This run uses the ASAP7 PDK with modified .lib files. The gates' delay, capacitance and power values were changed, so the results differ from those of the original ASAP7. The other PDK files (.lef, .gds, wire RC) are unchanged.

**src/rtl/vta_host_axil_master_if.sv**
```systemverilog
// AXI4-Lite channel bundle between the host request bridge (master) and the
// accelerator control-register block (slave).
interface vta_host_axil_master_if #(
    parameter int ADDR_BITS = 8,
    parameter int DATA_BITS = 32
);
    logic                     m_awvalid;
    logic                     m_awready;
    logic [ADDR_BITS-1:0]     m_awaddr;
    logic                     m_wvalid;
    logic                     m_wready;
    logic [DATA_BITS-1:0]     m_wdata;
    logic [DATA_BITS/8-1:0]   m_wstrb;
    logic                     m_bvalid;
    logic                     m_bready;
    logic [1:0]               m_bresp;
    logic                     m_arvalid;
    logic                     m_arready;
    logic [ADDR_BITS-1:0]     m_araddr;
    logic                     m_rvalid;
    logic                     m_rready;
    logic [DATA_BITS-1:0]     m_rdata;
    logic [1:0]               m_rresp;

    modport master (
        output m_awvalid, m_awaddr, m_wvalid, m_wdata, m_wstrb, m_bready,
               m_arvalid, m_araddr, m_rready,
        input  m_awready, m_wready, m_bvalid, m_bresp, m_arready,
               m_rvalid, m_rdata, m_rresp
    );

    modport slave (
        input  m_awvalid, m_awaddr, m_wvalid, m_wdata, m_wstrb, m_bready,
               m_arvalid, m_araddr, m_rready,
        output m_awready, m_wready, m_bvalid, m_bresp, m_arready,
               m_rvalid, m_rdata, m_rresp
    );
endinterface

```
**src/rtl/vta_host_axil_master.sv**
```systemverilog
// Host request -> single AXI4-Lite transaction bridge. One request in flight;
// read data returns as a one-cycle pulse, non-OKAY responses latch a sticky err.
module vta_host_axil_master #(
    parameter int ADDR_BITS = 8,
    parameter int DATA_BITS = 32
) (
    input  logic                  clock,
    input  logic                  reset_n,
    input  logic                  req_valid,
    input  logic                  req_opcode,
    input  logic [ADDR_BITS-1:0]  req_addr,
    input  logic [DATA_BITS-1:0]  req_value,
    output logic                  req_deq,
    output logic                  resp_valid,
    output logic [DATA_BITS-1:0]  resp_bits,
    output logic                  err,
    vta_host_axil_master_if.master m
);

    typedef enum logic [2:0] {
        ST_IDLE  = 3'd0,
        ST_WRITE = 3'd1,
        ST_WRESP = 3'd2,
        ST_READ  = 3'd3,
        ST_RDATA = 3'd4
    } state_t;

    state_t                 state_r;
    logic [ADDR_BITS-1:0]   addr_r;
    logic [DATA_BITS-1:0]   data_r;

    logic                   aw_fire_s;
    logic                   w_fire_s;
    logic                   wr_done_s;

    // Any response code other than OKAY counts as an error.
    function automatic logic resp_err(input logic [1:0] resp);
        return (resp != 2'b00);
    endfunction

    // Address and data come straight from the capture registers, so they are
    // stable for as long as the corresponding valid is high.
    assign m.m_awaddr = addr_r;
    assign m.m_araddr = addr_r;
    assign m.m_wdata  = data_r;
    assign m.m_wstrb  = {(DATA_BITS/8){1'b1}};

    assign aw_fire_s = m.m_awvalid & m.m_awready;
    assign w_fire_s  = m.m_wvalid  & m.m_wready;

    // A write channel is finished once its valid is gone or is being accepted now.
    always_comb begin
        wr_done_s = 1'b0;
        if ((!m.m_awvalid || aw_fire_s) && (!m.m_wvalid || w_fire_s)) begin
            wr_done_s = 1'b1;
        end else begin
            wr_done_s = 1'b0;
        end
    end

    // Transaction sequencer: owns every registered output of the bridge.
    always_ff @(posedge clock or negedge reset_n) begin
        if (!reset_n) begin
            state_r     <= ST_IDLE;
            addr_r      <= '0;
            data_r      <= '0;
            req_deq     <= 1'b0;
            resp_valid  <= 1'b0;
            resp_bits   <= '0;
            err         <= 1'b0;
            m.m_awvalid <= 1'b0;
            m.m_wvalid  <= 1'b0;
            m.m_bready  <= 1'b0;
            m.m_arvalid <= 1'b0;
            m.m_rready  <= 1'b0;
        end else begin
            req_deq    <= 1'b0;
            resp_valid <= 1'b0;
            case (state_r)
                ST_IDLE: begin
                    if (req_valid) begin
                        addr_r  <= req_addr;
                        data_r  <= req_value;
                        req_deq <= 1'b1;
                        if (req_opcode) begin
                            m.m_awvalid <= 1'b1;
                            m.m_wvalid  <= 1'b1;
                            state_r     <= ST_WRITE;
                        end else begin
                            m.m_arvalid <= 1'b1;
                            state_r     <= ST_READ;
                        end
                    end
                end
                ST_WRITE: begin
                    if (aw_fire_s) begin
                        m.m_awvalid <= 1'b0;
                    end
                    if (w_fire_s) begin
                        m.m_wvalid <= 1'b0;
                    end
                    if (wr_done_s) begin
                        m.m_bready <= 1'b1;
                        state_r    <= ST_WRESP;
                    end
                end
                ST_WRESP: begin
                    if (m.m_bvalid && m.m_bready) begin
                        m.m_bready <= 1'b0;
                        err        <= err | resp_err(m.m_bresp);
                        state_r    <= ST_IDLE;
                    end
                end
                ST_READ: begin
                    if (m.m_arvalid && m.m_arready) begin
                        m.m_arvalid <= 1'b0;
                        m.m_rready  <= 1'b1;
                        state_r     <= ST_RDATA;
                    end
                end
                ST_RDATA: begin
                    // Erroring reads still hand their data back.
                    if (m.m_rvalid && m.m_rready) begin
                        m.m_rready <= 1'b0;
                        resp_bits  <= m.m_rdata;
                        resp_valid <= 1'b1;
                        err        <= err | resp_err(m.m_rresp);
                        state_r    <= ST_IDLE;
                    end
                end
                default: begin
                    m.m_awvalid <= 1'b0;
                    m.m_wvalid  <= 1'b0;
                    m.m_bready  <= 1'b0;
                    m.m_arvalid <= 1'b0;
                    m.m_rready  <= 1'b0;
                    state_r     <= ST_IDLE;
                end
            endcase
        end
    end

endmodule

```
**src/flat_wrapper.sv**
```systemverilog
// flat-port wrapper written by rule: the top's interface ports become plain ports
module vta_host_axil_master_flat 
#(
    parameter int ADDR_BITS = 8,
    parameter int DATA_BITS = 32
)
  (clock, reset_n, req_valid, req_opcode, req_addr, req_value, req_deq, resp_valid, resp_bits, err, m_m_awvalid, m_m_awaddr, m_m_wvalid, m_m_wdata, m_m_wstrb, m_m_bready, m_m_arvalid, m_m_araddr, m_m_rready, m_m_awready, m_m_wready, m_m_bvalid, m_m_bresp, m_m_arready, m_m_rvalid, m_m_rdata, m_m_rresp);
  vta_host_axil_master_if #(.ADDR_BITS(ADDR_BITS), .DATA_BITS(DATA_BITS)) m_i ();
  input  logic clock;
  input  logic reset_n;
  input  logic req_valid;
  input  logic req_opcode;
  input  logic [ADDR_BITS-1:0] req_addr;
  input  logic [DATA_BITS-1:0] req_value;
  output logic req_deq;
  output logic resp_valid;
  output logic [DATA_BITS-1:0] resp_bits;
  output logic err;
  output wire logic [$bits(m_i.m_awvalid)-1:0] m_m_awvalid;
  output wire logic [$bits(m_i.m_awaddr)-1:0] m_m_awaddr;
  output wire logic [$bits(m_i.m_wvalid)-1:0] m_m_wvalid;
  output wire logic [$bits(m_i.m_wdata)-1:0] m_m_wdata;
  output wire logic [$bits(m_i.m_wstrb)-1:0] m_m_wstrb;
  output wire logic [$bits(m_i.m_bready)-1:0] m_m_bready;
  output wire logic [$bits(m_i.m_arvalid)-1:0] m_m_arvalid;
  output wire logic [$bits(m_i.m_araddr)-1:0] m_m_araddr;
  output wire logic [$bits(m_i.m_rready)-1:0] m_m_rready;
  input wire logic [$bits(m_i.m_awready)-1:0] m_m_awready;
  input wire logic [$bits(m_i.m_wready)-1:0] m_m_wready;
  input wire logic [$bits(m_i.m_bvalid)-1:0] m_m_bvalid;
  input wire logic [$bits(m_i.m_bresp)-1:0] m_m_bresp;
  input wire logic [$bits(m_i.m_arready)-1:0] m_m_arready;
  input wire logic [$bits(m_i.m_rvalid)-1:0] m_m_rvalid;
  input wire logic [$bits(m_i.m_rdata)-1:0] m_m_rdata;
  input wire logic [$bits(m_i.m_rresp)-1:0] m_m_rresp;
  assign m_m_awvalid = m_i.m_awvalid;
  assign m_m_awaddr = m_i.m_awaddr;
  assign m_m_wvalid = m_i.m_wvalid;
  assign m_m_wdata = m_i.m_wdata;
  assign m_m_wstrb = m_i.m_wstrb;
  assign m_m_bready = m_i.m_bready;
  assign m_m_arvalid = m_i.m_arvalid;
  assign m_m_araddr = m_i.m_araddr;
  assign m_m_rready = m_i.m_rready;
  assign m_i.m_awready = m_m_awready;
  assign m_i.m_wready = m_m_wready;
  assign m_i.m_bvalid = m_m_bvalid;
  assign m_i.m_bresp = m_m_bresp;
  assign m_i.m_arready = m_m_arready;
  assign m_i.m_rvalid = m_m_rvalid;
  assign m_i.m_rdata = m_m_rdata;
  assign m_i.m_rresp = m_m_rresp;
  vta_host_axil_master #(.ADDR_BITS(ADDR_BITS), .DATA_BITS(DATA_BITS)) u_core (.clock(clock), .reset_n(reset_n), .req_valid(req_valid), .req_opcode(req_opcode), .req_addr(req_addr), .req_value(req_value), .req_deq(req_deq), .resp_valid(resp_valid), .resp_bits(resp_bits), .err(err), .m(m_i));
endmodule
```
**config.mk**
```make
export PLATFORM = asap7
export DESIGN_NAME = vta_host_axil_master_flat
export DESIGN_NICKNAME = d
export VERILOG_FILES = /design/src/rtl/vta_host_axil_master_if.sv /design/src/rtl/vta_host_axil_master.sv /design/src/flat_wrapper.sv
export SDC_FILE = /design/constraint.sdc
export NUM_CORES = 1
export LEC_CHECK = 0
export BUFFER_PORTS_ARGS = -buffer_cell BUFx2_ASAP7_75t_R
export CAP_MARGIN = 20
export CORE_MARGIN = 1
export CORE_UTILIZATION = 30
export CORNER = WC
export CTS_CLUSTER_DIAMETER = 15
export DETAILED_ROUTE_END_ITERATION = 10
export PLACE_DENSITY_LB_ADDON = 0.1
export SLEW_MARGIN = 40
export SYNTH_ARGS = -nofsm -noshare
export SYNTH_HDL_FRONTEND = slang
export SYNTH_SLANG_ARGS = --single-unit
export TNS_END_PERCENT = 5
export WC_NLDM_LIB_FILES = /design/modified/asap7sc7p5t_AO_RVT_SS_nldm_211120.lib /design/modified/asap7sc7p5t_INVBUF_RVT_SS_nldm_220122.lib /design/modified/asap7sc7p5t_OA_RVT_SS_nldm_211120.lib /design/modified/asap7sc7p5t_SIMPLE_RVT_SS_nldm_211120.lib /design/modified/asap7sc7p5t_SEQ_RVT_SS_nldm_220123.lib
```
**constraint.sdc**
```tcl
# times in ps, capacitances in fF
create_clock -name clock -period 450 [get_ports clock]
set_clock_uncertainty 20 [all_clocks]
set_input_delay 22.5 -clock clock [delete_from_list [all_inputs] [get_ports clock]]
set_output_delay 22.5 -clock clock [all_outputs]
set_load 10 [all_outputs]
```
**asap7_excerpts/config.mk**
```make
# Excerpt of asap7/config.mk
# The design's config.mk overrides what is set with ?=.
export DONT_USE_CELLS          = *x1p*_ASAP7* *xp*_ASAP7*
export DONT_USE_CELLS          += SDF* ICG*
export PLACE_DENSITY ?= 0.60
export MIN_ROUTING_LAYER       ?= M2
export MIN_CLK_ROUTING_LAYER   ?= M4
export MAX_ROUTING_LAYER       ?= M7
```
**asap7_excerpts/tech.lef**
```lef
# Excerpt of asap7/lef/asap7_tech_1x_201209.lef
LAYER M1
  TYPE ROUTING ;
  DIRECTION VERTICAL ;
  PITCH 0.036 ;
  WIDTH 0.018 ;
END M1
LAYER M2
  TYPE ROUTING ;
  DIRECTION HORIZONTAL ;
  WIDTH 0.018 ;
  PITCH 0.045 0.036 ;
END M2
LAYER M3
  TYPE ROUTING ;
  DIRECTION VERTICAL ;
  PITCH 0.036 ;
  WIDTH 0.018 ;
END M3
LAYER M4
  TYPE ROUTING ;
  DIRECTION HORIZONTAL ;
  PITCH 0.048 ;
  WIDTH 0.024 ;
END M4
LAYER M5
  TYPE ROUTING ;
  DIRECTION VERTICAL ;
  PITCH 0.048 ;
  WIDTH 0.024 ;
END M5
LAYER M6
  TYPE ROUTING ;
  DIRECTION HORIZONTAL ;
  PITCH 0.064 ;
  WIDTH 0.032 ;
END M6
LAYER M7
  TYPE ROUTING ;
  DIRECTION VERTICAL ;
  PITCH 0.064 ;
  WIDTH 0.032 ;
  TYPE ROUTING ;
  DIRECTION VERTICAL ;
END M7
# Excerpt of asap7/lef/asap7sc7p5t_28_R_1x_220121a.lef
SITE asap7sc7p5t
  CLASS CORE ;
  SIZE 0.054 BY 0.270 ;
END asap7sc7p5t
```
**asap7_excerpts/setRC.tcl**
```tcl
# Excerpt of asap7/setRC.tcl
# kohm/um and fF/um, for estimates until the routed wires are extracted.
set_layer_rc -layer M2 -resistance 4.62311E-02 -capacitance 1.84542E-01
set_layer_rc -layer M3 -resistance 3.63251E-02 -capacitance 1.53955E-01
set_layer_rc -layer M4 -resistance 2.03083E-02 -capacitance 1.89434E-01
set_layer_rc -layer M5 -resistance 1.93005E-02 -capacitance 1.71593E-01
set_layer_rc -layer M6 -resistance 1.18619E-02 -capacitance 1.76146E-01
set_layer_rc -layer M7 -resistance 1.25311E-02 -capacitance 1.47030E-01
set_wire_rc -signal -resistance 3.23151E-02 -capacitance 1.73323E-01
set_wire_rc -clock -resistance 5.13971E-02 -capacitance 1.44549E-01
```
**asap7_excerpts/modified/cells.lib**
```liberty
/* modified .lib: these are not the original PDK's values */
/* An excerpt, not the whole library; the values are the modified ones that the flow read. Cells:
   for some kinds of gate, the type with the most total area after synthesis of the first run. Some
   cells of the worst setup path after layout of the first run are included. Delay tables are given
   for some arcs of that path, cut to the rows and columns near its slews and loads. Where several
   tables fit an arc's edges, the slowest sets its delay; tables that set no delay on this path are
   left out. Further tables are examples, with their first few index points only. Units and nominal
   conditions, the same in each file, are given once. Other cells, attributes and tables are
   omitted. */
/* /design/modified/asap7sc7p5t_AO_RVT_SS_nldm_211120.lib (modified) */
library (asap7sc7p5t_AO_RVT_SS_nldm_211120) {
  delay_model : table_lookup;
  capacitive_load_unit (1,ff);
  leakage_power_unit : "1pW";
  time_unit : "1ps";
  voltage_unit : "1V";
  nom_voltage : 0.63;
  lu_table_template (delay_template_7x7_x1) {
    variable_1 : input_net_transition;
    variable_2 : total_output_net_capacitance;
  }
  power_lut_template (power_template_7x7_x1) {
    variable_1 : input_transition_time;
    variable_2 : total_output_net_capacitance;
  }
  cell (AO21x1_ASAP7_75t_R) {
    area : 0.08748;
    leakage_power () {
      value : 4276.13;
    }
    pin (Y) {
      direction : output;
      function : "(A1 * A2) + (B)";
      timing () {
        related_pin : "B";
        timing_sense : positive_unate;
        timing_type : combinational;
        when : "(!A1 * A2)";
        cell_rise (delay_template_7x7_x1) {
          index_1 ("20, 40, 80");
          index_2 ("0.72, 1.44");
          values ( \
            "24.2535, 29.029", \
            "29.7565, 34.5998", \
            "37.4586, 42.3706" \
          );
        }
      }
      internal_power () {
        related_pin : "B";
        when : "(!A1 * !A2)";
        rise_power (power_template_7x7_x1) {
          index_1 ("5, 10, 20");
          index_2 ("0.72, 1.44");
          values ( \
            "0.151098, 0.156055", \
            "0.146722, 0.15187", \
            "0.138674, 0.14323" \
          );
        }
      }
    }
    pin (A1) {
      direction : input;
      capacitance : 0.499071;
    }
    pin (A2) {
      direction : input;
      capacitance : 0.512404;
    }
    pin (B) {
      direction : input;
      capacitance : 0.513267;
    }
  }
}
/* /design/modified/asap7sc7p5t_INVBUF_RVT_SS_nldm_220122.lib (modified) */
library (asap7sc7p5t_INVBUF_RVT_SS_nldm_211120) {
  lu_table_template (delay_template_7x7_x1) {
    variable_1 : input_net_transition;
    variable_2 : total_output_net_capacitance;
  }
  cell (BUFx2_ASAP7_75t_R) {
    area : 0.0729;
    leakage_power () {
      value : 3111.74;
    }
    pin (Y) {
      direction : output;
      function : "A";
      timing () {
        related_pin : "A";
        timing_sense : positive_unate;
        timing_type : combinational;
        cell_fall (delay_template_7x7_x1) {
          index_1 ("20, 40, 80");
          index_2 ("2.88, 5.76");
          values ( \
            "42.872, 51.8782", \
            "50.8959, 59.8663", \
            "63.8981, 73.2138" \
          );
        }
      }
    }
    pin (A) {
      direction : input;
      capacitance : 0.521695;
    }
  }
  cell (INVx1_ASAP7_75t_R) {
    area : 0.04374;
    leakage_power () {
      value : 1223.38;
    }
    pin (Y) {
      direction : output;
      function : "!A";
      timing () {
        related_pin : "A";
        timing_sense : negative_unate;
        timing_type : combinational;
        cell_rise (delay_template_7x7_x1) {
          index_1 ("5, 10, 20");
          index_2 ("0.72, 1.44");
          values ( \
            "13.8111, 20.3264", \
            "16.2706, 22.8309", \
            "21.1419, 27.84" \
          );
        }
      }
    }
    pin (A) {
      direction : input;
      capacitance : 0.677156;
    }
  }
}
/* /design/modified/asap7sc7p5t_OA_RVT_SS_nldm_211120.lib (modified) */
library (asap7sc7p5t_OA_RVT_SS_nldm_211120) {
  lu_table_template (delay_template_7x7_x1) {
    variable_1 : input_net_transition;
    variable_2 : total_output_net_capacitance;
  }
  cell (OA211x2_ASAP7_75t_R) {
    area : 0.11664;
    pin (Y) {
      direction : output;
      function : "(A1 * B * C) + (A2 * B * C)";
      timing () {
        related_pin : "C";
        timing_sense : positive_unate;
        timing_type : combinational;
        when : "(A1 * A2 * B)";
        cell_fall (delay_template_7x7_x1) {
          index_1 ("10, 20, 40, 80");
          index_2 ("2.88, 5.76, 11.52");
          values ( \
            "53.0636, 61.3407, 74.984", \
            "55.9002, 64.1367, 77.8577", \
            "62.1057, 70.3802, 84.0882", \
            "74.6874, 82.9647, 96.6882" \
          );
        }
      }
    }
    pin (A1) {
      direction : input;
      capacitance : 0.452518;
    }
    pin (A2) {
      direction : input;
      capacitance : 0.481403;
    }
    pin (B) {
      direction : input;
      capacitance : 0.364942;
    }
    pin (C) {
      direction : input;
      capacitance : 0.375156;
    }
  }
  cell (OA21x2_ASAP7_75t_R) {
    area : 0.10206;
    leakage_power () {
      value : 6738.34;
    }
    pin (Y) {
      direction : output;
      function : "(A1 * B) + (A2 * B)";
    }
    pin (A1) {
      direction : input;
      capacitance : 0.513005;
    }
    pin (A2) {
      direction : input;
      capacitance : 0.542924;
    }
    pin (B) {
      direction : input;
      capacitance : 0.531608;
    }
  }
}
/* /design/modified/asap7sc7p5t_SIMPLE_RVT_SS_nldm_211120.lib (modified) */
library (asap7sc7p5t_SIMPLE_RVT_SS_nldm_211120) {
  lu_table_template (delay_template_7x7_x1) {
    variable_1 : input_net_transition;
    variable_2 : total_output_net_capacitance;
  }
  power_lut_template (power_template_7x7_x1) {
    variable_1 : input_transition_time;
    variable_2 : total_output_net_capacitance;
  }
  cell (AND5x1_ASAP7_75t_R) {
    area : 0.11664;
    pin (Y) {
      direction : output;
      function : "(A * B * C * D * E)";
      timing () {
        related_pin : "D";
        timing_sense : positive_unate;
        timing_type : combinational;
        cell_rise (delay_template_7x7_x1) {
          index_1 ("40, 80");
          index_2 ("5.76, 11.52, 23.04");
          values ( \
            "109.711, 152.023, 234.832", \
            "116.679, 159.003, 241.818" \
          );
        }
      }
    }
    pin (A) {
      direction : input;
      capacitance : 0.466593;
    }
    pin (B) {
      direction : input;
      capacitance : 0.420093;
    }
    pin (C) {
      direction : input;
      capacitance : 0.418809;
    }
    pin (D) {
      direction : input;
      capacitance : 0.41853;
    }
    pin (E) {
      direction : input;
      capacitance : 0.455409;
    }
  }
  cell (AND5x2_ASAP7_75t_R) {
    area : 0.2916;
    leakage_power () {
      value : 4385.91;
    }
    pin (Y) {
      direction : output;
      function : "(A * B * C * D * E)";
    }
    pin (A) {
      direction : input;
      capacitance : 0.90289;
    }
    pin (B) {
      direction : input;
      capacitance : 0.85855;
    }
    pin (C) {
      direction : input;
      capacitance : 0.884946;
    }
    pin (D) {
      direction : input;
      capacitance : 0.855525;
    }
    pin (E) {
      direction : input;
      capacitance : 0.842028;
    }
  }
  cell (MAJx2_ASAP7_75t_R) {
    area : 0.13122;
    leakage_power () {
      value : 3820.72;
    }
    pin (Y) {
      direction : output;
      function : "(A * B) + (A * C) + (B * C)";
      timing () {
        related_pin : "A";
        timing_sense : positive_unate;
        timing_type : combinational;
        cell_rise (delay_template_7x7_x1) {
          index_1 ("5, 10");
          index_2 ("1.44, 2.88, 5.76");
          values ( \
            "28.8561, 34.2155, 43.4965", \
            "30.2442, 35.5887, 44.881" \
          );
        }
      }
    }
    pin (A) {
      direction : input;
      capacitance : 0.733762;
    }
    pin (B) {
      direction : input;
      capacitance : 1.38102;
    }
    pin (C) {
      direction : input;
      capacitance : 1.16506;
    }
  }
  cell (NAND2x1_ASAP7_75t_R) {
    area : 0.08748;
    leakage_power () {
      value : 2478.36;
    }
    pin (Y) {
      direction : output;
      function : "(!A) + (!B)";
      timing () {
        related_pin : "A";
        timing_sense : negative_unate;
        timing_type : combinational;
        cell_rise (delay_template_7x7_x1) {
          index_1 ("5, 10, 20");
          index_2 ("0.72, 1.44, 2.88");
          values ( \
            "13.5866, 17.8947, 26.3294", \
            "15.079, 19.4241, 27.8938", \
            "18.29, 22.6087, 31.0787" \
          );
        }
      }
    }
    pin (A) {
      direction : input;
      capacitance : 1.33185;
    }
    pin (B) {
      direction : input;
      capacitance : 1.3312;
    }
  }
  cell (NOR2x1_ASAP7_75t_R) {
    area : 0.08748;
    leakage_power () {
      value : 3259.6;
    }
    pin (Y) {
      direction : output;
      function : "(!A * !B)";
      timing () {
        related_pin : "A";
        timing_sense : negative_unate;
        timing_type : combinational;
        cell_rise (delay_template_7x7_x1) {
          index_1 ("10, 20, 40");
          index_2 ("0.72, 1.44");
          values ( \
            "19.3152, 25.1241", \
            "22.8187, 28.671", \
            "27.6467, 34.6065" \
          );
        }
      }
      internal_power () {
        related_pin : "B";
        rise_power (power_template_7x7_x1) {
          index_1 ("5, 10");
          index_2 ("0.72, 1.44");
          values ( \
            "0.223829, 0.227086", \
            "0.217828, 0.221735" \
          );
        }
      }
    }
    pin (A) {
      direction : input;
      capacitance : 1.18466;
    }
    pin (B) {
      direction : input;
      capacitance : 1.20412;
    }
  }
  cell (OR3x1_ASAP7_75t_R) {
    area : 0.08748;
    leakage_power () {
      value : 1910.77;
    }
    pin (Y) {
      direction : output;
      function : "(A) + (B) + (C)";
      timing () {
        related_pin : "A";
        timing_sense : positive_unate;
        timing_type : combinational;
        cell_rise (delay_template_7x7_x1) {
          index_1 ("5, 10");
          index_2 ("0.72, 1.44");
          values ( \
            "17.5182, 21.9562", \
            "19.1064, 23.5662" \
          );
        }
      }
    }
    pin (A) {
      direction : input;
      capacitance : 0.746883;
    }
    pin (B) {
      direction : input;
      capacitance : 0.694828;
    }
    pin (C) {
      direction : input;
      capacitance : 0.695537;
    }
  }
  cell (TIEHIx1_ASAP7_75t_R) {
    area : 0.04374;
    leakage_power () {
      value : 1.6025;
    }
    pin (H) {
      direction : output;
      function : "1";
    }
  }
}
/* /design/modified/asap7sc7p5t_SEQ_RVT_SS_nldm_220123.lib (modified) */
library (asap7sc7p5t_SEQ_RVT_SS_nldm_220123) {
  lu_table_template (delay_template_7x7) {
    variable_1 : input_net_transition;
    variable_2 : total_output_net_capacitance;
  }
  power_lut_template (passive_power_template_7x1) {
    variable_1 : input_transition_time;
  }
  cell (DFFASRHQNx1_ASAP7_75t_R) {
    area : 0.37908;
    leakage_power () {
      value : 7207.9;
    }
    pin (QN) {
      direction : output;
      function : "IQN";
      timing () {
        related_pin : "CLK";
        timing_sense : non_unate;
        timing_type : rising_edge;
        cell_fall (delay_template_7x7) {
          index_1 ("40, 80");
          index_2 ("2.88, 5.76");
          values ( \
            "137.289, 161.516", \
            "150.332, 174.583" \
          );
        }
      }
    }
    pin (CLK) {
      direction : input;
      capacitance : 0.538138;
      internal_power () {
        when : "(!D * !RESETN * !SETN * !QN)";
        rise_power (passive_power_template_7x1) {
          index_1 ("5, 10, 20");
          values ( \
            "0.35661, 0.353969, 0.349786" \
          );
        }
      }
    }
    pin (D) {
      direction : input;
      capacitance : 0.654486;
    }
    pin (RESETN) {
      direction : input;
      capacitance : 0.872991;
    }
    pin (SETN) {
      direction : input;
      capacitance : 1.27275;
    }
    ff (IQN,IQNN) {
      clear : "!SETN";
      clocked_on : "CLK";
      next_state : "!D";
      preset : "!RESETN";
    }
  }
}
```
The following results are with the modified .lib, not the original.
-- Yosys cells after proc, flatten, opt, wreduce, memory -nomap -nowiden
Index checks and enable logic that the tools add are counted.
- flip-flop bits (word level): 83
- bits of input ports: 85
- output and inout bits: 92
- logic and storage cells: 89
- equal/unequal tests: 13
- muxes and demuxes: 31
- bitwise gates (word level): 8
- reduce and logical (&&, ||, !) cells: 25
- operator list (kind ; number):
    1-bit 2-to-1 mux ; 18
    3-bit 2-to-1 mux ; 5
    1-bit case mux with 3 select lines ; 5
    3-bit case mux with 5 select lines ; 1
    2-bit by 1-bit != test with 1-bit output (second input constant) ; 6
    4-bit AND reduction ; 3
    3-bit OR reduction ; 4
    3-bit AND reduction ; 3
    3-bit by 2-bit equality test with 1-bit output (second input constant) ; 2
    2-bit != test (second input constant) ; 3
    2-bit nonzero test ; 3
    5-bit AND reduction ; 1
    1-bit logical AND ; 4
    1-bit inverter ; 4
    2-bit AND reduction ; 2
    3-bit by 1-bit equality test with 1-bit output (second input constant) ; 1
    3-bit equality test (second input constant) ; 1
    3-bit zero test ; 1
    1-bit bitwise AND ; 2
    1-bit zero test ; 2
    1-bit logical OR ; 2
    2-bit 2-to-1 mux ; 1
    1-bit bitwise OR ; 2
    1-bit case mux with 2 select lines ; 1

-- Longest topological paths before layout
Gate-level depths: netlist of the first run.
- word-level depth: 6
- depth in mapped cells: 6
- mapped depth without buffers: 5

-- Least setup slack after synthesis of the first run
No wires, ideal clock.
- path type: register to register
- start point: register, netlist name u_core.m.m_rready
- end point: register u_core.resp_bits[10]
- setup time: 41.3 ps
- arrival: 420.7 ps
- data required time: 388.7 ps
- slack: -32.0 ps
- cell stages (with the launch flop): 6
- path buffers: 2
- clock period less this slack: 482.0 ps
- cells stage by stage: DFFASRHQNx1 > INVx2 > AND5x2 > BUFx12f > BUFx3 > AO21x1
- word-level cells in the longest chain between the ends: 2
- RTL lines (what ; line ; source):
    1-bit logical AND ; vta_host_axil_master.sv:123 ; if (m.m_rvalid && m.m_rready) begin
    2-bit AND reduction (no line) ; - ;
    end signal, assigned ; vta_host_axil_master.sv:125 ; resp_bits <= m.m_rdata;
    end, declared ; vta_host_axil_master.sv:15 ; output logic [DATA_BITS-1:0] resp_bits,
No other way between the ends.
A chain may end at the register's enable or synchronous reset.

-- Final worst setup path of the first run
- start point: register u_core.state_r[2]
- end point: register u_core.state_r[1]
- word-level cells in the longest chain between the ends: 3
- elaborated cells on any way between the ends: 12
- those cells by class: 9 x eq/ne; 1 x mux; 2 x reduce/logical
- RTL lines (what ; line ; source):
    start, declared ; vta_host_axil_master.sv:28 ; state_t state_r;
    start signal, assigned ; vta_host_axil_master.sv:64 ; state_r <= ST_IDLE;
    start signal, assigned ; vta_host_axil_master.sv:88 ; state_r <= ST_WRITE;
    start signal, assigned ; vta_host_axil_master.sv:91 ; state_r <= ST_READ;
    3-bit equality test, or another cell as far along ; vta_host_axil_master.sv:79 ; case (state_r)
    2-bit by 1-bit != test with 1-bit output (no line) or 2-bit != test (tied branches) ; - ;
    5-bit AND reduction (no line) ; - ;
Several ways; a longest one is shown, not always the timed one.

-- The excerpt's cells in the synthesized netlist of the first run
- instances and area (library cell ; number ; total area (um^2)):
    DFFASRHQNx1 ; 83 ; 31.464
    AO21x1 ; 76 ; 6.648
    NOR2x1 ; 72 ; 6.299
    INVx1 ; 86 ; 3.762
    BUFx2 ; 18 ; 1.312
    NAND2x1 ; 8 ; 0.700
    OA21x2 ; 6 ; 0.612
    OR3x1 ; 5 ; 0.437
    OA211x2 ; 3 ; 0.350
    AND5x2 ; 1 ; 0.292
    MAJx2 ; 1 ; 0.131
    AND5x1 ; 1 ; 0.117
    TIEHIx1 ; 1 ; 0.044
    other types (17) ; 32 ; 3.849
    total ; 393 ; 56.016

-- Cell delays on the worst setup path of the routed design of the first run
With extracted wires. A load is pins plus wire; the timer also models wire resistance, so a delay can differ from the table's value at that load.
- path type: register to register
- launch clock arrival: 108.5 ps
- arcs (library cell ; pins ; edges ; input wire delay (ps) ; input transition (ps) ; fanout ; load (fF) ; cell delay (ps) ; arrival at the output (ps)):
    DFFASRHQNx1 ; CLK -> QN ; rise -> fall ; 0.0 ; 46.0 ; 4 ; 2.93 ; 139.5 ; 248.1
    BUFx2 ; A -> Y ; fall -> fall ; 0.4 ; 71.9 ; 5 ; 3.67 ; 63.7 ; 312.2
    OA211x2 ; C -> Y ; fall -> fall ; 0.4 ; 32.1 ; 4 ; 3.56 ; 61.5 ; 374.1
    NOR2x1 ; A -> Y ; fall -> rise ; 0.3 ; 29.9 ; 2 ; 1.23 ; 29.7 ; 404.0
    AND5x1 ; D -> Y ; rise -> rise ; 0.1 ; 42.7 ; 1 ; 0.62 ; 72.4 ; 476.5
    AO21x1 ; B -> Y ; rise -> rise ; 0.0 ; 26.8 ; 1 ; 0.71 ; 26.1 ; 502.6
- arrival: 502.7 ps
- data required time: 509.3 ps
- slack: 6.7 ps

The following results are with the modified .lib, not the original.
==> reports/qor.txt, run 1 <==
Run status: finished clean
Peak supply drop: 0.00379 V
Synth top area share: 56.2%
Final setup fails: 0
Crit. End Element: register
Clock power share: 8.0%
Congestion Overflow GR: 0
Final min period: 443 ps
FF-to-FF setup slack: 7 ps
CP delay by family, top: flip-flops
Worst hold slack: 5.32 ps
Setup TNS: 0 ps
CTS sink count: 83
Worst R2R Start: u_core.state_r[2]
Min-Delay Path Class: in2reg
Slew headroom: 55.9%
Antenna Cells: 0
Crit path from: u_core.state_r[2]
Largest area contributor in the netlist: DFFASRHQNx1
Sw frac: 42.5%
Post-DR vias/cell: 5.14
Power share of the sequential group: 34.8%
Tcrit/Tclk final: 98.5%
Share of total power in combinational logic: 57.1%
Asr flop ratio synth: 100%
R2r worst-path depth: 5
Storage element area: 31.5 sq um
Drt drc: 0
#FFs+latches synth: 83
Share of cells above drive strength 1: 56.1%
Fill count: 975
Std-Cell Rows: 50
Crit start category: register
Non-Filler Instances: 1074
Multi-input logic area: 17.5 sq um
R2R Path End: u_core.state_r[1]
Area post-placement: 74.1 sq um
CTS Buffer Depth: 2
Switch Pwr: 697 uW
Num CTS Buffers: 9
Placed Cells incl. Taps: 737
Core area: 184 sq um
Drt wl/cell: 1.40 microns
Seq/Total Area, Yosys: 56.2%
# port buffers: 172
Worst skew pair latency: 110 ps
Critical Path, Cell by Cell: BUFx2 > OA211x2 > NOR2x1 > AND5x1 > AO21x1
RSZ-0062 raised after global routing: true
Clock root buffer: BUFx4
Cell with the most instances after synthesis: INVx1
DRT Wirelength: 1500 microns
Req. time, crit path: 509 ps
TritonCTS clock tree: done
Routed vias: 5515
Least-Margin Pin Slew: 141 ps
Top FF cell, synth: DFFASRHQNx1
Num ports: 177
CP bufs+invs: 1
Mapped Area: 56.0 sq um
Critical-path maximum fanout: 5
Crit path to: u_core.state_r[1]
Post-DP HPWL: 986 microns
Ys Warns: 1
Post-Place Worst Slack: -13.7 ps
Largest net degree at the start of global routing: 43
Critical path arrival: 503 ps
Total Die Area: 245 sq um
Hold Crit Start: m_m_rvalid
Synth cell count leaders: INVx1, DFFASRHQNx1, AO21x1, NOR2x1, BUFx2
Design Area, Final: 99.9 sq um
Syn_area_per_cell: 0.143 sq um
Chip Height: 15.7 microns
DR iter-0 viols: 112
Final Hold Vio Count: 0
Vias in the first global route: 4920
Initial DRT Pass Iterations: 3
All-layer global routing usage: 6.69%
Max-slew violation count: 0
Final net count: 1055
GPL Wtd Cong: 0.520
Starting density of the core: 30.5%
Highest routing layer actually used: M5
Clock-pin slew on the worst setup and hold paths: 46 ps
Area grow syn2layout: 78.3%
Post-DRT Antenna Nets: 0
Setup CP Type: reg2reg
Post-synth cell types: 30
Gate Count Post-Synth: 393
First-pass GRT wire length: 2150 microns
Post-route worst setup slack: 6.67 ps
CP max-delay cell: DFFASRHQNx1
Wire length on M4: 111 microns
Fmax: 2260 MHz
P_int: 944 uW
CP peak stage delay: 140 ps
Power density cells: 16500 nW/um^2
Max Cap Violations: 0
LEAKAGE: 1.80 uW
H-tree depth: 3
Die width: 15.7 microns
Critical Path Stages: 5
Synth area leaders: DFFASRHQNx1, AO21x1, NOR2x1
M2 WL: 527 microns
M3 WL: 754 microns
==> layout make-up <==
type	count	area share, %
Timing Repair Buffer	513	38.5
Tie cell	87	3.81
Tap cell	100	2.92
Clock inverter	2	0.190
Sequential cell	83	31.5
Clock buffer	13	1.69
Inverter	87	3.87
Multi-Input combinational cell	189	17.5
==> worst reg2reg max path: stages (launching register included) <==
cell	delay, ps
DFFASRHQNx1	140
BUFx2	64
OA211x2	62
NOR2x1	30
AND5x1	73
AO21x1	26
==> registers in the layout, indices dropped and copies added, names as in the netlist, 3 cells and up <==
register,flops
u_core.m.m_wdata,32
u_core.state_r,3
u_core.m.m_araddr,8
u_core.resp_bits,32
==> metal layers <==
layer,global-route usage (%),vias up
M3,13.6,276
M7,0,-
M5,3.26,0
M2,13.4,2870
M6,0,0
M1,-,2249
M4,2.50,120
==> power groups by stage <==
stage / Combinational [uW] / Clock, uW / Sequential [uW]
finish: 939 / 132 / 572
global route: 967 / 141 / 579
CTS: 912 / 137 / 572
detailed placement: 881 / 0 / 584
global placement: 880 / 0 / 584
floorplan: 740 / 0 / 577
==> cell usage in the layout (no fill, tap or decap), types with 2 or more instances in the layout <==
cell,Yosys,layout
BUFx4,0,10
BUFx2,18,499
OR3x1,5,5
AO21x1,76,76
NAND2x1,8,8
BUFx12f,2,3
OA211x2,3,3
BUFx5,0,3
BUFx10,0,2
OAI21x1,3,3
AOI21x1,2,2
DFFASRHQNx1,83,83
OA21x2,6,6
INVx2,1,2
INVx3,0,2
INVx1,86,84
NOR2x1,72,72
BUFx3,8,3
TIEHIx1,1,87
BUFx6f,2,5
==> logic make-up after synthesis <==
kind of cell / share of synthesized area [%]
buf+inv: 12.5
flops: 56.2
fa+ha+maj: 0.234
simple gates: 15.1
compound gates: 15.9
other cells: 0.0781
==> what timing repair did <==
action / CTS / global route
hold endpoints to repair: 124 / 85
setup buffers: 2 / 0
endpoints found under the setup margin: 36 / 32
hold buffers: 152 / 168
pin swaps: 0 / 1
cloned: 0 / 0
==> per-stage QoR <==
stage               power, uW  utilization, %
floorplan                1320               -
global placement         1460            40.3
detailed placement       1470            40.3
CTS                      1620            47.6
global route             1690            54.4
finish                   1640            54.4
==> worst min-delay path by stage <==
stage | to | slack (ps) | depth (start not counted)
2_1_floorplan | u_core.err | -31 | 0
3_5_place_dp | u_core.m.m_arvalid | 35 | 1
5_1_grt | u_core.resp_bits[7] | -0.002 | 5
3_3_place_gp | u_core.m.m_arvalid | 35 | 1
4_1_cts | u_core.m.m_rready | -75 | 3
6_report | u_core.state_r[2] | 5 | 5
(Power assumes the default switching activity.)
==> run 2, diff against run 1 <==
--- a/config.mk
+++ b/config.mk
@@ -13,6 +13,7 @@
 export CTS_CLUSTER_DIAMETER = 15
 export DETAILED_ROUTE_END_ITERATION = 10
 export PLACE_DENSITY_LB_ADDON = 0.1
+export SKIP_LAST_GASP = 1
 export SLEW_MARGIN = 40
 export SYNTH_ARGS = -nofsm -noshare
 export SYNTH_HDL_FRONTEND = slang
==> constraint.sdc (replaced) <==
# times in ps, capacitances in fF
create_clock -name clock -period 371 [get_ports clock]
set_clock_uncertainty 20 [all_clocks]
set_input_delay 18.55 -clock clock [delete_from_list [all_inputs] [get_ports clock]]
set_output_delay 18.55 -clock clock [all_outputs]
set_load 10 [all_outputs]
The following results are with the modified .lib, not the original.
==> run 2 against run 1 <==
  * The run now ends with negative setup slack unresolved
  * Core utilization up 2.1 points
  * Die area unchanged
  * Sequential power is 23% higher
  * Power is 25% higher
  * Final area is 3.8% higher
  * Global-route usage increased by 0.57 points
  * Maximum frequency decreased by 0.85%
  * Clock-buffer cell count did not move
  * Largest cell class unchanged
  * Clock power up 21%
  * Via count grew 4.2%
  * Register-to-register slack lost 83 ps
==> reports/qor.txt, run 2 (synthesized netlist as in run 1, its figures left out) <==
GPL Wtd Cong: 0.561 (was 0.520)
Chip Height: 15.7 microns (unchanged)
Max Cap Violations: 0 (unchanged)
Post-DRT Antenna Nets: 0 (unchanged)
Hold path cells: 7 (was 5)
Drt wl/cell: 1.49 microns (was 1.40 microns)
Num CTS Buffers: 9 (unchanged)
P_int: 1180 uW (was 944 uW)
Fill count: 989 (was 975)
Setup CP Type: reg2reg (unchanged)
LEAKAGE: 1.98 uW (was 1.80 uW)
Crit start category: register (unchanged)
Initial DRT Pass Iterations: 3 (unchanged)
Sw frac: 42.5% (about the same)
DR iter-0 viols: 139 (was 112)
Peak supply drop: 0.00462 V (was 0.00379 V)
Area grow syn2layout: 85.1% (was 78.3%)
Least-Margin Pin Slew: 117 ps (was 141 ps)
Post-DP HPWL: 1030 microns (was 986 microns)
Placed Cells incl. Taps: 756 (was 737)
R2R Path End: u_core.m.m_araddr[2] (was u_core.state_r[1])
Drt drc: 0 (unchanged)
Critical path arrival: 507 ps (was 503 ps)
Commonest cells after routing, fill and taps aside: BUFx2, TIEHIx1, INVx1 (unchanged)
Antenna Cells: 0 (unchanged)
Storage element area: 31.5 sq um (unchanged)
Slew headroom: 63.5% (was 55.9%)
Congestion Overflow GR: 0 (unchanged)
R2r worst-path depth: 6 (was 5)
Die width: 15.7 microns (unchanged)
Hold Crit Start: m_m_bvalid (was m_m_rvalid)
Num ports: 177 (unchanged)
TritonCTS clock tree: done (unchanged)
Worst hold endpoint: u_core.m.m_bready (was u_core.state_r[2])
Total Die Area: 245 sq um (unchanged)
Wire length on M4: 115 microns (was 111 microns)
Non-Filler Instances: 1101 (was 1074)
Core area: 184 sq um (unchanged)
Std-Cell Rows: 50 (unchanged)
Fmax: 2240 MHz (was 2260 MHz)
Final Hold Vio Count: 0 (unchanged)
Power share of the sequential group: 34.1% (was 34.8%)
Clock-pin slew on the worst setup and hold paths: 49 ps (was 46 ps)
FF-to-FF setup slack: -76 ps (was 7 ps)
Worst skew pair latency: 111 ps (was 110 ps)
Min-Delay Path Class: in2reg (unchanged)
H-tree depth: 3 (unchanged)
Clock power share: 7.8% (was 8.0%)
DRT Wirelength: 1650 microns (was 1500 microns)
Clock root buffer: BUFx4 (unchanged)
Max-slew violation count: 0 (unchanged)
All-layer global routing usage: 7.26% (was 6.69%)
Multi-input logic area: 18.4 sq um (was 17.5 sq um)
Final min period: 447 ps (was 443 ps)
Switch Pwr: 874 uW (was 697 uW)
Share of total power in combinational logic: 58.1% (was 57.1%)
M3 WL: 843 microns (was 754 microns)
Vias in the first global route: 5120 (was 4920)
Failing checks: negative setup slack
Commonest non-fill, non-tap cell in the layout: BUFx2 (unchanged)
Post-DR vias/cell: 5.22 (was 5.14)
Final net count: 1082 (was 1055)
Worst R2R Start: u_core.state_r[2] (unchanged)
Post-route worst setup slack: -76.1 ps (was 6.67 ps)
Req. time, crit path: 430 ps (was 509 ps)
Routed vias: 5747 (was 5515)
RSZ-0062 raised after global routing: true (unchanged)
Setup TNS: -6736 ps (was 0 ps)
Power density cells: 19800 nW/um^2 (was 16500 nW/um^2)
Starting density of the core: 30.5% (unchanged)
Tcrit/Tclk final: 121% (was 98.5%)
Run status: complete, but fails checks (was finished clean)
Crit. End Element: register (unchanged)
First-pass GRT wire length: 2310 microns (was 2150 microns)
CTS sink count: 83 (unchanged)
Final setup fails: 170 (was 0)
M2 WL: 585 microns (was 527 microns)
Critical-path maximum fanout: 37 (was 5)
# port buffers: 172 (unchanged)
Share of cells above drive strength 1: 58.5% (was 56.1%)
CTS Buffer Depth: 2 (unchanged)
Largest net degree at the start of global routing: 38 (was 43)
## run 2: what timing repair did
item	in CTS	in global routing
cloned	4	0
endpoints found under the hold margin	165	81
setup buffers	4	0
setup endpoints to repair	170	171
pin swaps	3	1
hold buffers	158	164
## run 2: power by group through the flow
stage               sequential, uW  combinational [uW]  clock, uW
floorplan                      699                 897          0
global placement               705                1100          0
detailed placement             706                1110          0
CTS                            694                1150        163
global route                   708                1230        169
finish                         701                1190        160
## run 2: layer usage
| metal | GRT usage (%) | part of all wire (%) | up-vias |
|---|---|---|---|
| M4 | 3.14 | 7.0 | 110 |
| M6 | 0 | 0 | 0 |
| M2 | 14.6 | 36 | 3057 |
| M3 | 14.6 | 51 | 277 |
| M5 | 3.21 | 6.2 | 0 |
| M7 | 0 | 0 | - |
| M1 | - | - | 2303 |
## run 2: cell type report
cell class,instances,share of cell area (%)
clock buffer,13,1.59
multi-input combinational,189,17.7
tap,100,2.81
inverter,87,3.71
timing repair buffer,540,40.0
sequential,83,30.3
clock inverter,2,0.183
tie,87,3.67
## run 2: how the worst max path moves through the flow
stage                            from                    to  slack (ps)  cells past startpoint
finish              u_core.state_r[2]  u_core.m.m_araddr[2]         -76                      6
global route        u_core.state_r[2]  u_core.m.m_araddr[2]         -93                      6
CTS                 u_core.state_r[2]     u_core.state_r[1]         -72                      6
detailed placement  u_core.state_r[2]     u_core.state_r[1]         -68                      5
global placement    u_core.state_r[2]  u_core.resp_bits[22]         -64                      5
floorplan           u_core.m.m_rready  u_core.resp_bits[24]         -92                      5
## run 2: through the flow
stage          hold WS, ps  setup WS, ps  total power [uW]  utilization [%]  area [sq um]
2_1_floorplan        -34.8         -91.8              1600                -          60.0
3_3_place_gp          33.8         -64.3              1810             41.4          76.0
3_5_place_dp          31.5         -68.1              1810             41.4          76.0
4_1_cts              -68.8         -72.3              2000             49.5          90.8
5_1_grt               3.22         -93.2              2100             56.5           104
6_report              7.16         -76.1              2050             56.5           104
## run 2: worst max-delay path, cell delays in order (launching register included)
cell         delay (ps)
DFFASRHQNx1         124
BUFx3                53
AND3x2               37
AND2x4               38
BUFx24               52
NOR2x2               29
AO21x1               32
==> run 3, diff against run 2 <==
--- a/config.mk
+++ b/config.mk
@@ -7,7 +7,7 @@
 export LEC_CHECK = 0
 export BUFFER_PORTS_ARGS = -buffer_cell BUFx2_ASAP7_75t_R
 export CAP_MARGIN = 20
-export CORE_MARGIN = 1
+export CORE_MARGIN = 3
 export CORE_UTILIZATION = 30
 export CORNER = WC
 export CTS_CLUSTER_DIAMETER = 15
The following results are with the modified .lib, not the original.
==> run 3 against run 2 <==
  * The flow still finishes with violations (negative setup slack)
  * Clock power shrank 9%
  * Power shrank 1.1%
  * Sequential share of layout area grew 0.36 points
  * Die area grew 58%
  * Maximum frequency grew 0.36%
  * Register-to-register slack gained 2 ps
  * Setup slack gained 1.6 ps
  * Sequential power shrank 1%
  * First-iteration DRC count shrank 40%
  * Critical path depth shrank 1
  * Worst hold slack gained 0.64 ps
==> reports/qor.txt, run 3 (synthesized netlist as in run 1, its figures left out) <==
Run status: complete, but fails checks (unchanged)
Failing checks: negative setup slack (unchanged)
Crit. End Element: register (unchanged)
Commonest non-fill, non-tap cell in the layout: BUFx2 (unchanged)
Initial DRT Pass Iterations: 4 (was 3)
Max Cap Violations: 0 (unchanged)
Final min period: 446 ps (was 447 ps)
Crit start category: register (unchanged)
TritonCTS clock tree: done (unchanged)
Core Util, Final: 56.9% (was 56.5%)
Antenna Cells: 0 (unchanged)
LEAKAGE: 1.92 uW (was 1.98 uW)
Share of cells above drive strength 1: 57.1% (was 58.5%)
Storage element area: 31.5 sq um (unchanged)
Final setup fails: 168 (was 170)
Num CTS Buffers: 9 (unchanged)
Fill count: 940 (was 989)
Post-DRT Antenna Nets: 0 (unchanged)
Slew headroom: 68.2% (was 63.5%)
Sw frac: 42.3% (was 42.5%)
GPL Wtd Cong: 0.547 (was 0.561)
Final net count: 1076 (was 1082)
Clock root buffer: BUFx4 (unchanged)
Least-Margin Pin Slew: 102 ps (was 117 ps)
Clock-pin slew on the worst setup and hold paths: 48 ps (was 49 ps)
Num ports: 177 (unchanged)
Total Die Area: 387 sq um (was 245 sq um)
Highest routing layer actually used: M5 (unchanged)
CP peak stage delay: 136 ps (was 124 ps)
CP max-delay cell: DFFASRHQNx1 (unchanged)
All-layer global routing usage: 5.34% (was 7.26%)
Starting density of the core: 31.1% (was 30.5%)
Max-slew violation count: 0 (unchanged)
Critical Path, Cell by Cell: INVx3 > AND5x2 > BUFx24 > NOR2x1 > AO21x1 (was BUFx3 > AND3x2 > AND2x4 > BUFx24 > NOR2x2 > AO21x1)
Min-Delay Path Class: in2reg (unchanged)
DR iter-0 viols: 83 (was 139)
Area grow syn2layout: 83.0% (was 85.1%)
Std-Cell Rows: 49 (was 50)
H-tree depth: 3 (unchanged)
Fmax: 2240 MHz (about the same)
Critical path arrival: 530 ps (was 507 ps)
Power density cells: 19800 nW/um^2 (about the same)
CTS Buffer Depth: 2 (unchanged)
Wire length on M4: 193 microns (was 115 microns)
Clock power share: 7.2% (was 7.8%)
Design Power: 2030 uW (was 2050 uW)
Congestion Overflow GR: 0 (unchanged)
M2 WL: 585 microns (unchanged)
Multi-input logic area: 17.6 sq um (was 18.4 sq um)
Power share of the sequential group: 34.1% (about the same)
Vias in the first global route: 4970 (was 5120)
Tcrit/Tclk final: 120% (was 121%)
Worst skew pair latency: 111 ps (about the same)
Largest net degree at the start of global routing: 39 (was 38)
Switch Pwr: 860 uW (was 874 uW)
Post-route worst setup slack: -74.5 ps (was -76.1 ps)
First-pass GRT wire length: 2570 microns (was 2310 microns)
Final Hold Vio Count: 0 (unchanged)
Drt wl/cell: 1.75 microns (was 1.49 microns)
# port buffers: 172 (unchanged)
Peak supply drop: 0.00484 V (was 0.00462 V)
Post-DP HPWL: 1340 microns (was 1030 microns)
Core area: 180 sq um (was 184 sq um)
Critical-path maximum fanout: 19 (was 37)
Routed vias: 5578 (was 5747)
Post-DR vias/cell: 5.10 (was 5.22)
Worst hold slack: 7.80 ps (was 7.16 ps)
P_int: 1170 uW (was 1180 uW)
DRT Wirelength: 1910 microns (was 1650 microns)
Commonest cells after routing, fill and taps aside: BUFx2, TIEHIx1, DFFASRHQNx1 (was BUFx2, TIEHIx1, INVx1)
Chip Height: 19.7 microns (was 15.7 microns)
CTS sink count: 83 (unchanged)
Post-Place Worst Slack: -60.4 ps (was -68.1 ps)
Req. time, crit path: 456 ps (was 430 ps)
RSZ-0062 raised after global routing: true (unchanged)
Setup CP Type: reg2reg (unchanged)
M3 WL: 907 microns (was 843 microns)
Share of total power in combinational logic: 58.7% (was 58.1%)
Drt drc: 0 (unchanged)
Die width: 19.7 microns (was 15.7 microns)
## run 3: cell type report
cell class                 instances  area share, %
inverter                          87           3.81
clock buffer                      14           1.52
tap                               98           2.79
multi-input combinational        189           17.1
sequential                        83           30.7
clock inverter                     1         0.0853
tie                               87           3.71
timing repair buffer             534           40.2
## run 3: power by group through the flow
stage,Sequential (uW),Combinational (uW),Clock [uW]
3_3_place_gp,703,1120,0
5_1_grt,700,1240,156
6_report,693,1190,146
4_1_cts,693,1170,150
3_5_place_dp,704,1120,0
2_1_floorplan,699,897,0
## run 3: path summary, 6_finish.rpt
path	start	endpoint	slack, ps	cells after the start
max	u_core.m.m_rready	u_core.resp_bits[12]	-75	5
min	m_m_rresp[0]	u_core.err	8	5
max reg2reg	u_core.m.m_rready	u_core.resp_bits[12]	-75	5
min reg2reg	u_core.m.m_wdata[20]	u_core.m.m_wdata[20]	102	2
max in group asynchronous	reset_n	u_core.resp_bits[2]	248	6
min in group asynchronous	reset_n	u_core.m.m_awvalid	29	6
## run 3: timing repair
item | 4_1_cts | 5_1_grt
hold endpoints to repair | 166 | 81
cloned | 0 | 1
hold buffers | 155 | 166
pin swaps | 2 | 1
setup buffers | 6 | 1
endpoints found under the setup margin | 169 | 171
## run 3: per-layer routing
metal  vias up  track usage, %
M1        2291               -
M2        2855            9.10
M3         304            10.1
M4         128            2.88
M5           0            4.45
M6           0               0
M7           -               0
## run 3: worst max-delay path: cells and delay by family (launching register included)
kind / cells / cell delay [ps]
DFF: 1 / 136
buffers and inverters: 2 / 106
AOI/OAI and AO/OA: 1 / 40
and+or+nand+nor: 2 / 128
## run 3: per-stage QoR
stage,instances,TNS (ps),cell area (sq um)
5_1_grt,1093,-8543,102
3_3_place_gp,749,-2658,75.8
2_1_floorplan,479,-4811,60.0
3_5_place_dp,749,-3008,75.8
6_report,1093,-6039,102
4_1_cts,925,-5834,89.9
